[src/rtl/calc_button_debouncer.sv]
// rtl/calc_button_debouncer.sv - keypad debouncer producing one-cycle one-hot press events (optional CALC_BUTTON_REPEAT_EN auto-repeat)

package calc_pkg;
   // Keypad levels, one bit per key; num_0 is bit 0, on_off is the MSB.
   typedef struct packed {
      logic on_off;
      logic clear;
      logic equals;
      logic op_div;
      logic op_mul;
      logic op_sub;
      logic op_add;
      logic dot;
      logic num_9;
      logic num_8;
      logic num_7;
      logic num_6;
      logic num_5;
      logic num_4;
      logic num_3;
      logic num_2;
      logic num_1;
      logic num_0;
   } buttons_t;

   localparam int BtnOnOff = 17;
endpackage

module calc_button_debouncer #(
   parameter int DebounceCycles = 1000,
   parameter int RepeatDelay    = 500000,
   parameter int RepeatPeriod   = 100000
) (
   input  logic               clk_i,
   input  logic               rst_i,
   input  calc_pkg::buttons_t buttons_i,
   output calc_pkg::buttons_t buttons_o,
   output logic               pressed_o
);

   localparam int NB     = $bits(calc_pkg::buttons_t);
   localparam int MaxRep = (RepeatDelay > RepeatPeriod) ? RepeatDelay : RepeatPeriod;
   localparam int MaxCnt = (DebounceCycles > MaxRep) ? DebounceCycles : MaxRep;
   localparam int CntW   = $clog2(MaxCnt + 1);

   localparam logic [CntW-1:0] DebLast = CntW'(DebounceCycles - 1);
   localparam logic [CntW-1:0] CntMax  = '1;

   typedef enum logic [1:0] {
      S_IDLE,
      S_PRESS_WAIT,
      S_HELD,
      S_RELEASE_WAIT
   } state_t;

   logic [NB-1:0]   r_sync1;
   logic [NB-1:0]   r_sync2;
   state_t          r_state;
   logic [CntW-1:0] r_cnt;
   logic [NB-1:0]   r_cand;
   logic [NB-1:0]   r_out;

   logic [NB-1:0]   w_s;
   logic            w_one_hot;
   logic            w_zero;
   logic [CntW-1:0] w_cnt_inc;

   assign w_s       = r_sync2;
   assign w_one_hot = ($countones(w_s) == 1);
   assign w_zero    = (w_s == '0);
   // Counters hold at all-ones instead of wrapping back to zero.
   assign w_cnt_inc = (r_cnt == CntMax) ? r_cnt : r_cnt + 1'b1;

`ifdef CALC_BUTTON_REPEAT_EN
   logic [CntW-1:0] r_rep_cnt;
   logic            r_rep_first;
   logic [CntW-1:0] w_rep_last;
   logic [CntW-1:0] w_rep_inc;
   logic            w_rep_allowed;

   // First repeat waits the long delay, later ones use the shorter period.
   assign w_rep_last    = r_rep_first ? CntW'(RepeatDelay - 1) : CntW'(RepeatPeriod - 1);
   assign w_rep_inc     = (r_rep_cnt == CntMax) ? r_rep_cnt : r_rep_cnt + 1'b1;
   // The power key must never fire twice from one hold.
   assign w_rep_allowed = ~r_cand[calc_pkg::BtnOnOff];
`endif

   // Two-flop synchronizer for the asynchronous keypad levels.
   always_ff @(posedge clk_i) begin
      if (rst_i) begin
         r_sync1 <= '0;
         r_sync2 <= '0;
      end else begin
         r_sync1 <= buttons_i;
         r_sync2 <= r_sync1;
      end
   end

   // Shared debounce FSM: one accepted key at a time, one-cycle event pulse on acceptance.
   always_ff @(posedge clk_i) begin
      if (rst_i) begin
         r_state <= S_IDLE;
         r_cnt   <= '0;
         r_cand  <= '0;
         r_out   <= '0;
`ifdef CALC_BUTTON_REPEAT_EN
         r_rep_cnt   <= '0;
         r_rep_first <= 1'b1;
`endif
      end else begin
         r_out <= '0;
         case (r_state)
            S_IDLE: begin
               // Zero or several keys down: nothing to evaluate yet.
               if (w_one_hot) begin
                  r_cand  <= w_s;
                  r_cnt   <= '0;
                  r_state <= S_PRESS_WAIT;
               end
            end
            S_PRESS_WAIT: begin
               if (w_s != r_cand) begin
                  r_state <= S_IDLE;
               end else if (r_cnt == DebLast) begin
                  r_out   <= r_cand;
                  r_state <= S_HELD;
`ifdef CALC_BUTTON_REPEAT_EN
                  r_rep_cnt   <= '0;
                  r_rep_first <= 1'b1;
`endif
               end else begin
                  r_cnt <= w_cnt_inc;
               end
            end
            S_HELD: begin
               // Only a full release matters here; extra keys are ignored.
               if (w_zero) begin
                  r_cnt   <= '0;
                  r_state <= S_RELEASE_WAIT;
               end
`ifdef CALC_BUTTON_REPEAT_EN
               else if (w_rep_allowed) begin
                  if (r_rep_cnt == w_rep_last) begin
                     r_out       <= r_cand;
                     r_rep_cnt   <= '0;
                     r_rep_first <= 1'b0;
                  end else begin
                     r_rep_cnt <= w_rep_inc;
                  end
               end
`endif
            end
            S_RELEASE_WAIT: begin
               // Repeat counter is left untouched so a bounce back resumes it.
               if (!w_zero) begin
                  r_cnt   <= '0;
                  r_state <= S_HELD;
               end else if (r_cnt == DebLast) begin
                  r_state <= S_IDLE;
               end else begin
                  r_cnt <= w_cnt_inc;
               end
            end
            default: begin
               r_state <= S_IDLE;
            end
         endcase
      end
   end

   assign buttons_o = calc_pkg::buttons_t'(r_out);
   assign pressed_o = (r_state == S_HELD) || (r_state == S_RELEASE_WAIT);

endmodule
[config.mk]
export PLATFORM = ihp-sg13g2
export DESIGN_NAME = calc_button_debouncer
export DESIGN_NICKNAME = d
export VERILOG_FILES = /design/src/rtl/calc_button_debouncer.sv
export SDC_FILE = /design/constraint.sdc
export NUM_CORES = 1
export LEC_CHECK = 0
export ABC_AREA = 1
export BUFFER_PORTS_ARGS = -buffer_cell sg13g2_buf_2
export CAP_MARGIN = 5
export CORE_ASPECT_RATIO = 2
export CORE_UTILIZATION = 55
export CTS_CLUSTER_SIZE = 5
export DETAILED_ROUTE_END_ITERATION = 8
export GPL_TIMING_DRIVEN = 0
export PLACE_DENSITY = 0.8
export SKIP_LAST_GASP = 1
export SLEW_MARGIN = 30
export SYNTH_ARGS = -nofsm -noshare
export SYNTH_HDL_FRONTEND = slang
export SYNTH_SLANG_ARGS = --single-unit
[constraint.sdc]
create_clock -name clk_i -period 2.05 [get_ports clk_i]
set_clock_uncertainty 0.05 [all_clocks]
set_input_delay 0.205 -clock clk_i [delete_from_list [all_inputs] [get_ports clk_i]]
set_output_delay 0.205 -clock clk_i [all_outputs]
set_load 0.01 [all_outputs]
==> flow_summary.ini, run 1 <==
[outcome]
status = finished, violations left
violations = fanout limit, setup timing

[cts]
h-tree-depth = 4
cts_inserted_buffers = 17
path_clk_slew_ns = 0.03
clock_path_buffers = 2
clk_latency_ns = 0.30
cts_tree = done
cts_root_buf = buf_8
cts_sinks = 93

[sta]
max_freq_mhz = 426
setup_viol = 39
post-route-period-util_pct = 115
drv_fanout = 1
max_slew.worst_pin.slew_ns = 0.245
timing.final.hold_violations = 0
rsz0062_at_grt = yes
maxSlewHeadroom_pct = 90.2
finalWorstSetupSlack_ns = -0.299
fin_crit_ns = 2.35
drv_slew = 0
finalSetupTns_ns = -9.68

[global_route]
grt_use_total_pct = 9.32
antenna_found_initial = 0
grt_pass1_wl_mm = 26.8
grt_pass1_vias = 4030
grt_max_degree = 17
grt.overflow.total = 0

[critical_path]
max_stage_delay_ns = 0.21
crit_chain = nand2b_2 > nand2_2 > xnor2_1 > inv_1 > nand2_2 > nand2_1 > nand2_2 > nand3_1 > nand3_1 > nand3_1 > nand2_1 > nand2_2 > nand2_1 > nand2_1 > nand2_2 > nand2_2 > nand2_2 > nand3_1 > buf_4 > buf_16 > buf_16 > buf_16 > nand2_1 > nor2b_2
crit_slowest_cell = dfrbpq_2
path_max_fanout = 8
cp-startpoint = r_sync2[7]
path_delay_family = simple AND/OR/NAND/NOR gates
cp-start-kind = register
path_buf_inv = 5
crit_top_cell = nand2_2
worstSetupEndpointType = register
arrival_ns = 2.48
cp_data_required_time_ns = 2.18
r2r_start = r_sync2[7]
path_class = reg -> reg

[run]
maxCapViolations = 0

[yosys]
ys_ff_latch = 93
synth.yosys.seq_area_share_pct = 53.8
yosysTopAreaCell = dfrbpq_1
avgSynthCellArea_um2 = 16.1
synth_area_leaders = dfrbpq_1 (54%), nand2_1 (6.3%), nor2b_1 (5.9%)
yosys_warnings = 1
synth.cell_area_um2 = 8460
synth_top_area_share_pct = 53.8
synth_cell_type_count = 31
syn_inst = 525

[detailed_routing]
routed-via-count = 4562
drc = 0
wl_metal2_mm = 9.48
wl_metal4_mm = 3.11
viasPerCell = 5.95
ant_nets = 0
drt_iter0_drc = 352
drt-pass1-iter-count = 4
wl_metal3_mm = 5.35
wl_per_cell_um = 23.4
drt_wl_total_mm = 17.9

[power]
combPwrFrac_pct = 30.2
power_density_nw_per_um2 = 574
swShare_pct = 23.9
p_leak_nw = 325
p_int_mw = 5.05
p_sw_mw = 1.59
seqPwrFrac_pct = 44.1
clkPwrFrac_pct = 25.7
peakVddDrop_mv = 6.33

[final_layout]
final_layout_size_suffix_gt1_share_pct = 22.8
nFillCells = 607
fin_nets = 786
area.growth.synth_to_final_pct = 36.8
insertedDiodeCount = 0

[placed_design]
pre_cts_ws_ns = -0.573
gp_congestion = 0.537
numPortBuffers = 38
hpwl_mm = 12.4

[floorplan]
rows = 46
die-area_um2 = 25800
die_x_um = 123
dieHeight_um = 210
coreArea_um2 = 15200
ios = 39
initial_core_util_pct = 55.7
nWellTaps = 0

[hold_path]
hold_class = in -> reg
holdCritStartpoint = buttons_i[9]
## Yosys cell counts (all sizes together)
cell and instances:
a21oi 22, a221oi 4, a22oi 4, and2 1, and3 1, buf 25
dfrbpq 93, inv 55, nand2 89, nand2b 7, nand3 19, nand4 29
nor2 28, nor2b 67, nor3 6, nor4 7, o21ai 44, or3 1
tiehi 1, xnor2 20, xor2 2
## power groups by stage
stage,logic (mW),clock network (mW),registers (mW)
after floorplan,1.06,0,2.90
after CTS,1.78,1.73,2.92
after global routing,2.15,1.80,2.95
after detailed placement,1.38,0,2.94
after global placement,1.27,0,2.93
final,2.01,1.71,2.93
## cells in the final DEF, fill, tap and decap left out, drive strengths merged, types with 22 or more instances in the layout
cell type / instances
nor2b: 67
nand4: 29
nand2: 89
tiehi: 93
o21ai: 44
dfrbpq: 93
inv: 58
a21oi: 22
nor2: 28
buf: 156
## layout make-up
cell class                      count  area, um^2  area share, %
Timing Repair Buffer              131        1460           12.6
Inverter                           55         325           2.81
Tie cell                           93         675           5.83
Buffer                             24         310           2.68
Clock inverter                      3        16.3          0.141
Sequential cell                    93        4580           39.5
Multi-Input combinational cell    351        3460           29.9
Clock buffer                       17         749           6.47
## final timing paths
path	end	slack [ns]	depth (start not counted)
hold reg to reg	r_sync2[3]	0.21	1
setup reg to reg	r_cnt[16]	-0.30	24
hold / removal	r_sync1[9]	0.02	2
setup / recovery	r_cnt[16]	-0.30	24
## state kept, by name, indices dropped and copies added, names as in the netlist
signal / count
r_state: 2
buttons_o: 18
r_cnt: 19
r_sync1: 18
r_sync2: 18
r_cand: 18
## per-layer routing
metal / GRT usage (%) / up-vias / part of all wire (%)
Metal4: 2.06 / 6 / 17
Metal2: 28.4 / 1976 / 53
Metal1: - / 2196 / -
Metal3: 9.66 / 384 / 30
Metal5: 0 / - / 0.017
## kinds of logic (layout without fill, tap and decap cells)
| kind of cell | count (synthesis) | after routing | share of synthesized area (%) |
|---|---|---|---|
| and+or+nand+nor | 255 | 255 | 27.4 |
| DFF | 93 | 93 | 53.8 |
| buffers and inverters | 80 | 230 | 6.67 |
| AOI/OAI and AO/OA | 74 | 74 | 8.27 |
| xor gates and xnor gates | 22 | 22 | 3.77 |
| other | 1 | 93 | 0.0858 |
## through the flow
step / instance area [um^2] / hold slack (ns) / utilization [%] / total power [mW] / instances
global route: 11600 / 0.0153 / 76.2 / 6.89 / 767
detailed placement: 9640 / 0.198 / 63.5 / 4.32 / 678
finish: 11600 / 0.0187 / 76.2 / 6.64 / 767
CTS: 11300 / 0.00425 / 74.1 / 6.43 / 751
floorplan: 9130 / 0.196 / - / 3.96 / 617
global placement: 9470 / 0.198 / 62.4 / 4.19 / 655
## repair_timing
| item | 4_1_cts | 5_1_grt |
|---|---|---|
| hold endpoints to repair | 16 | 0 |
| resized for setup | 56 | 34 |
| hold buffers | 16 | 0 |
| pin swaps | 17 | 23 |
| setup buffers | 37 | 18 |
| setup endpoints to repair | 47 | 52 |
| gates cloned | 0 | 0 |
No activity file was read; power rests on OpenSTA's default activity.
==> inputs of run 2 (changes only) <==
CORE_MARGIN = 20   (was not set)
CTS_BUF_LIST = sg13g2_buf_16   (was not set)
SKIP_LAST_GASP = not set   (was 1)
==> run 2 against run 1 <==
The flow still finishes with violations (fanout limit, setup timing); sequential cell count unchanged; worst setup slack worse by 0.26 ns; worst hold slack better by 0.069 ns; die area up 6.5%; wire length up 15%; final area up 2.5%; global-route usage up 0.16 points; core utilization up 3.7 points; clock power up 2%; register-to-register slack worse by 0.26 ns; sequential power about the same; critical endpoint is now r_cand[13].
==> flow_summary.ini, run 2 (synthesis gave the netlist of run 1 again) <==
[outcome]
status = finished, violations left
violations = fanout limit, setup timing

[critical_path]
r2r_start = r_sync2[0]
crit_chain = inv_4 > nand2_2 > nand2_2 > nand2_2 > nand3_1 > nand3_1 > nand3_1 > nand3_1 > nand3_1 > nand2_2 > nand2_2 > nand2_1 > nand2_1 > nand2_1 > nand2_1 > nand2_1 > nand2_2 > buf_2 > nor2b_2 > buf_8 > buf_16 > buf_16 > o21ai_1 > a21oi_1
path_delay_family = simple AND/OR/NAND/NOR gates
path_class = reg -> reg
reg2reg_slack_ns = -0.56
path_max_fanout = 8
cp-start-kind = register
path_buf_inv = 5
rr_worst_depth = 24
cp_data_required_time_ns = 2.08
reg2reg_to = r_cand[13]
crit_slowest_cell = dfrbpq_2
arrival_ns = 2.63
worstSetupEndpointType = register
crit_top_cell = nand2_2
max_stage_delay_ns = 0.22

[detailed_routing]
wl_metal4_mm = 4.44
drt_iter0_drc = 455
drt-pass1-iter-count = 5
wl_metal3_mm = 5.93
wl_per_cell_um = 26.2
drc = 0
wl_metal2_mm = 10.2
drt_wl_total_mm = 20.6
routed-via-count = 4739
ant_nets = 0
viasPerCell = 6.04

[floorplan]
ios = 39
initial_core_util_pct = 56.9
die-area_um2 = 27500
die_x_um = 128
nWellTaps = 0
coreArea_um2 = 14900
dieHeight_um = 215
rows = 45

[cts]
clock_path_buffers = 2
cts_root_buf = buf_16
cts_sinks = 93
clk_latency_ns = 0.22
h-tree-depth = 4
cts_inserted_buffers = 17
cts_tree = done
path_clk_slew_ns = 0.03

[placed_design]
place_inst = 678
hpwl_mm = 12.4
gp_congestion = 0.516
pre_cts_ws_ns = -0.586
postPlaceCellArea_um2 = 9640
numPortBuffers = 38

[final_layout]
area.growth.synth_to_final_pct = 40.2
nFillCells = 518
final_cell_mix = buf_1 (97), tiehi (93), dfrbpq_1 (84)
top_register = r_cnt
insertedDiodeCount = 0
largest_reg_flops = 19
fin_nets = 804
fin_cells = 785
fin_area_um2 = 11900
final_common_cell = buf_1
final_layout_size_suffix_gt1_share_pct = 22.4

[global_route]
grt_pass1_vias = 4100
grt_max_degree = 17
grt_use_total_pct = 9.48
grt.overflow.total = 0
antenna_found_initial = 0
grt_pass1_wl_mm = 28.1

[sta]
maxSlewHeadroom_pct = 89.8
finalWorstSetupSlack_ns = -0.556
rsz0062_at_grt = yes
drv_slew = 0
post-route-period-util_pct = 127
setup_viol = 48
drv_fanout = 1
max_freq_mhz = 384
max_slew.worst_pin.slew_ns = 0.255
timing.final.hold_violations = 0
fin_crit_ns = 2.61

[hold_path]
min_delay_path_depth = 2
holdPathEnd = r_sync1[16]
hold_class = in -> reg
holdCritStartpoint = buttons_i[16]

[power]
power_density_nw_per_um2 = 595
peakVddDrop_mv = 6.92
p_leak_nw = 303

[run]
maxCapViolations = 0
run 2: cell types whose count changed in the layout (fill, tap and decap cells not counted), moves of 2 or more:
cell           change
buf_1             +29
dlygate4sd3_1     -16
buf_16            +10
buf_4              -5
dfrbpq_1           +3
dfrbpq_2           -3
buf_2              +2
buf_8              -2
nor2b_1            +2
nor2b_2            -2
run 2: worst register-to-register path, delay by kind of cell, from the launching register on:
kind | cells | stage delay [ns]
buf+inv | 5 | 0.40
flops | 1 | 0.22
simple gates | 17 | 1.62
compound gates | 2 | 0.20
run 2: where the power goes:
group	switching (mW)	internal, mW	total (mW)
Sequential	0.131	2.80	2.93
Combinational	1.05	1.32	2.38
Clock	0.548	1.20	1.75
Total	1.73	5.33	7.06
run 2: how the worst max path moves through the flow:
stage               startpoint          to  slack [ns]  cells after the start
finish              r_sync2[0]  r_cand[13]       -0.56                     24
global placement      r_cnt[0]   r_cnt[14]       -0.15                     20
global route        r_sync2[0]    r_cnt[3]       -0.72                     23
CTS                 r_sync2[0]    r_cnt[3]       -0.15                     25
floorplan             r_cnt[1]    r_cnt[3]        0.16                     20
detailed placement  r_sync2[7]   r_cnt[11]       -0.59                     24
run 2: area by class of cell:
| cell class | count | area (um^2) | area share [%] |
|---|---|---|---|
| Buffer | 24 | 428 | 3.61 |
| Clock buffer | 17 | 771 | 6.50 |
| Clock inverter | 3 | 16.3 | 0.138 |
| Inverter | 55 | 332 | 2.80 |
| Multi-Input combinational cell | 351 | 3450 | 29.1 |
| Sequential cell | 93 | 4570 | 38.5 |
| Tie cell | 93 | 675 | 5.69 |
| Timing Repair Buffer | 149 | 1620 | 13.7 |
run 2: timing repair:
item                                    in CTS  in global routing
endpoints found under the hold margin        0                  0
pin swaps                                   18                 17
setup buffers                               68                 26
resized for setup                           60                 48
hold buffers                                 0                  0
endpoints found under the setup margin      39                 56
run 2: metrics by stage:
step / setup TNS [ns] / hold slack [ns] / utilization, % / total power, mW
after floorplan: 0 / 0.196 / - / 3.96
after global placement: -2.82 / 0.198 / 63.8 / 4.20
after detailed placement: -13.95 / 0.199 / 64.9 / 4.32
after CTS: -3.78 / 0.0640 / 76.1 / 6.47
after global routing: -27.91 / 0.0564 / 79.9 / 7.30
final: -19.46 / 0.0875 / 79.9 / 7.06
run 2: per-layer routing:
| metal | vias up | share of wire (%) | track usage [%] |
|---|---|---|---|
| Metal5 | - | 0.092 | 0 |
| Metal2 | 2003 | 50 | 28.0 |
| Metal1 | 2218 | - | - |
| Metal4 | 6 | 22 | 3.29 |
| Metal3 | 512 | 29 | 9.32 |
==> inputs of run 3 (changes only) <==
RECOVER_POWER = 25   (was not set)
==> run 3 against run 2 <==
The run still ends with fanout limit, setup timing unresolved; worst hold slack got worse by 0.0015 ns; register-to-register slack is essentially flat; sequential power barely moved; first-iteration DRC count up 10%; sequential share of layout area about the same; sequential cell count did not move; core utilization down 0.061 points; combinational power barely moved; worst setup slack got worse by 0.012 ns; global-route usage is the same; final area about the same; via count up 0.82%; critical path type unchanged.
==> flow_summary.ini, run 3 (synthesis gave the netlist of run 1 again) <==
[critical_path]
reg2reg_to = r_cand[13]
crit_slowest_cell = dfrbpq_2
path_max_fanout = 8
path_depth = 24
path_buf_inv = 5
cp-startpoint = r_sync2[1]
r2r_start = r_sync2[1]
arrival_ns = 2.64
cp-start-kind = register
worstSetupEndpointType = register
crit_chain = inv_4 > nand2_2 > nand2_2 > nand2_2 > nand3_1 > nand3_1 > nand3_1 > nand3_1 > nand3_1 > nand2_2 > nand2_2 > nand2_1 > nand2_1 > nand2_1 > nand2_1 > nand2_1 > nand2_2 > buf_2 > nor2b_2 > buf_8 > buf_16 > buf_16 > o21ai_1 > a21oi_1
cp_data_required_time_ns = 2.08
worstSetupEndpoint = r_cand[13]
crit_top_cell = nand2_2
max_stage_delay_ns = 0.21
rr_worst_depth = 24
reg2reg_slack_ns = -0.57
path_delay_family = simple AND/OR/NAND/NOR gates
path_class = reg -> reg

[floorplan]
rows = 45
ios = 39
initial_core_util_pct = 56.9
nWellTaps = 0
coreArea_um2 = 14900
dieHeight_um = 215
die-area_um2 = 27500
die_x_um = 128

[power]
peakVddDrop_mv = 6.87
seqPwrFrac_pct = 41.5
p_sw_mw = 1.74
swShare_pct = 24.7
p_leak_nw = 303
clkPwrFrac_pct = 24.7
p_int_mw = 5.33
total_power_mw = 7.07
combPwrFrac_pct = 33.8
power_density_nw_per_um2 = 596

[cts]
cts_root_buf = buf_16
h-tree-depth = 4
cts_inserted_buffers = 17
path_clk_slew_ns = 0.03
clock_path_buffers = 2
cts_tree = done
cts_sinks = 93
clk_latency_ns = 0.22

[placed_design]
place_inst = 678
numPortBuffers = 38
pre_cts_ws_ns = -0.586
gp_congestion = 0.516
hpwl_mm = 12.4

[global_route]
busiest_layer = Metal2
grt.overflow.total = 0
grt_max_degree = 17
grt_use_metal4_pct = 3.29
grt_use_total_pct = 9.48
antenna_found_initial = 0
grt_use_metal3_pct = 9.32
grt_pass1_wl_mm = 28.1
metal2_usage_pct = 28.0
grt_pass1_vias = 4100

[final_layout]
fin_cells = 785
insertedDiodeCount = 0
nFillCells = 519
fin_nets = 804
multiInputGateArea_um2 = 3450
final_common_cell = buf_1
final_cell_mix = buf_1 (102), tiehi (93), dfrbpq_1 (84)
final-seq-area_um2 = 4570
largest_reg_flops = 19
top_register = r_cnt
final_layout_size_suffix_gt1_share_pct = 21.8
area.growth.synth_to_final_pct = 40.1

[sta]
fin_crit_ns = 2.62
maxSlewHeadroom_pct = 89.8
drv_slew = 0
post-route-period-util_pct = 128
timing.final.hold_violations = 0
hold_ws_ns = 0.0859
max_freq_mhz = 382
finalWorstSetupSlack_ns = -0.567
max_slew.worst_pin.slew_ns = 0.255
drv_fanout = 1
finalSetupTns_ns = -20.03
rsz0062_at_grt = yes
setup_viol = 48

[detailed_routing]
drc = 0
drt_iter0_drc = 501
drt_wl_total_mm = 20.6
viasPerCell = 6.09
ant_nets = 0
wl_per_cell_um = 26.2
drt-pass1-iter-count = 5
routed-via-count = 4778

[outcome]
violations = fanout limit, setup timing
status = finished, violations left

[hold_path]
hold_class = in -> reg

[run]
maxCapViolations = 0
[run 3: changes by cell type in the layout (fill, tap and decap cells not counted)]
cell / delta
buf_1: +5
buf_2: -5
[run 3: final cells by class]
type                            instances  share of cell area [%]
Sequential cell                        93                    38.6
Inverter                               55                    2.80
Multi-Input combinational cell        351                    29.1
Buffer                                 24                    3.61
Clock buffer                           17                    6.50
Tie cell                               93                    5.69
Timing Repair Buffer                  149                    13.6
Clock inverter                          3                   0.138
[run 3: power by group through the flow]
stage,Clock (mW),Combinational (mW),Sequential [mW]
5_1_grt,1.84,2.52,2.95
2_1_floorplan,0,1.06,2.90
6_report,1.75,2.39,2.93
3_5_place_dp,0,1.38,2.94
3_3_place_gp,0,1.27,2.93
4_1_cts,1.75,1.80,2.92
[run 3: routing by layer]
metal / wire (um) / part of all wire [%]
Metal5: 14 / 0.068
Metal3: 5950 / 29
Metal2: 10300 / 50
Metal4: 4360 / 21
[run 3: what timing repair did]
item,CTS,global route
hold buffers,0,0
pin swaps,18,17
setup endpoints to repair,39,56
gates resized for setup,60,48
setup buffers,68,26
[run 3: how the worst min path moves through the flow]
stage,start,endpoint,slack (ns),depth (start not counted)
6_report,buttons_i[16],r_sync1[16],0.09,2
5_1_grt,buttons_i[8],r_sync1[8],0.06,2
4_1_cts,buttons_i[16],r_sync1[16],0.06,2
3_5_place_dp,r_sync1[4],r_sync2[4],0.20,1
3_3_place_gp,r_sync1[1],r_sync2[1],0.20,1
2_1_floorplan,r_sync1[0],r_sync2[0],0.20,1
[run 3: worst register-to-register path, delay by kind of cell (launching register included)]
kind                   cells  stage delay (ns)
and+or+nand+nor           17             1.64
DFF                        1             0.21
AOI/OAI and AO/OA          2             0.20
buffers and inverters      5             0.39
[run 3: through the flow]
step | cell area, um^2 | util [%]
after global placement | 9470 | 63.8
final | 11900 | 79.8
after global routing | 11900 | 79.8
after floorplan | 9130 | -
after CTS | 11300 | 76.1
after detailed placement | 9640 | 64.9
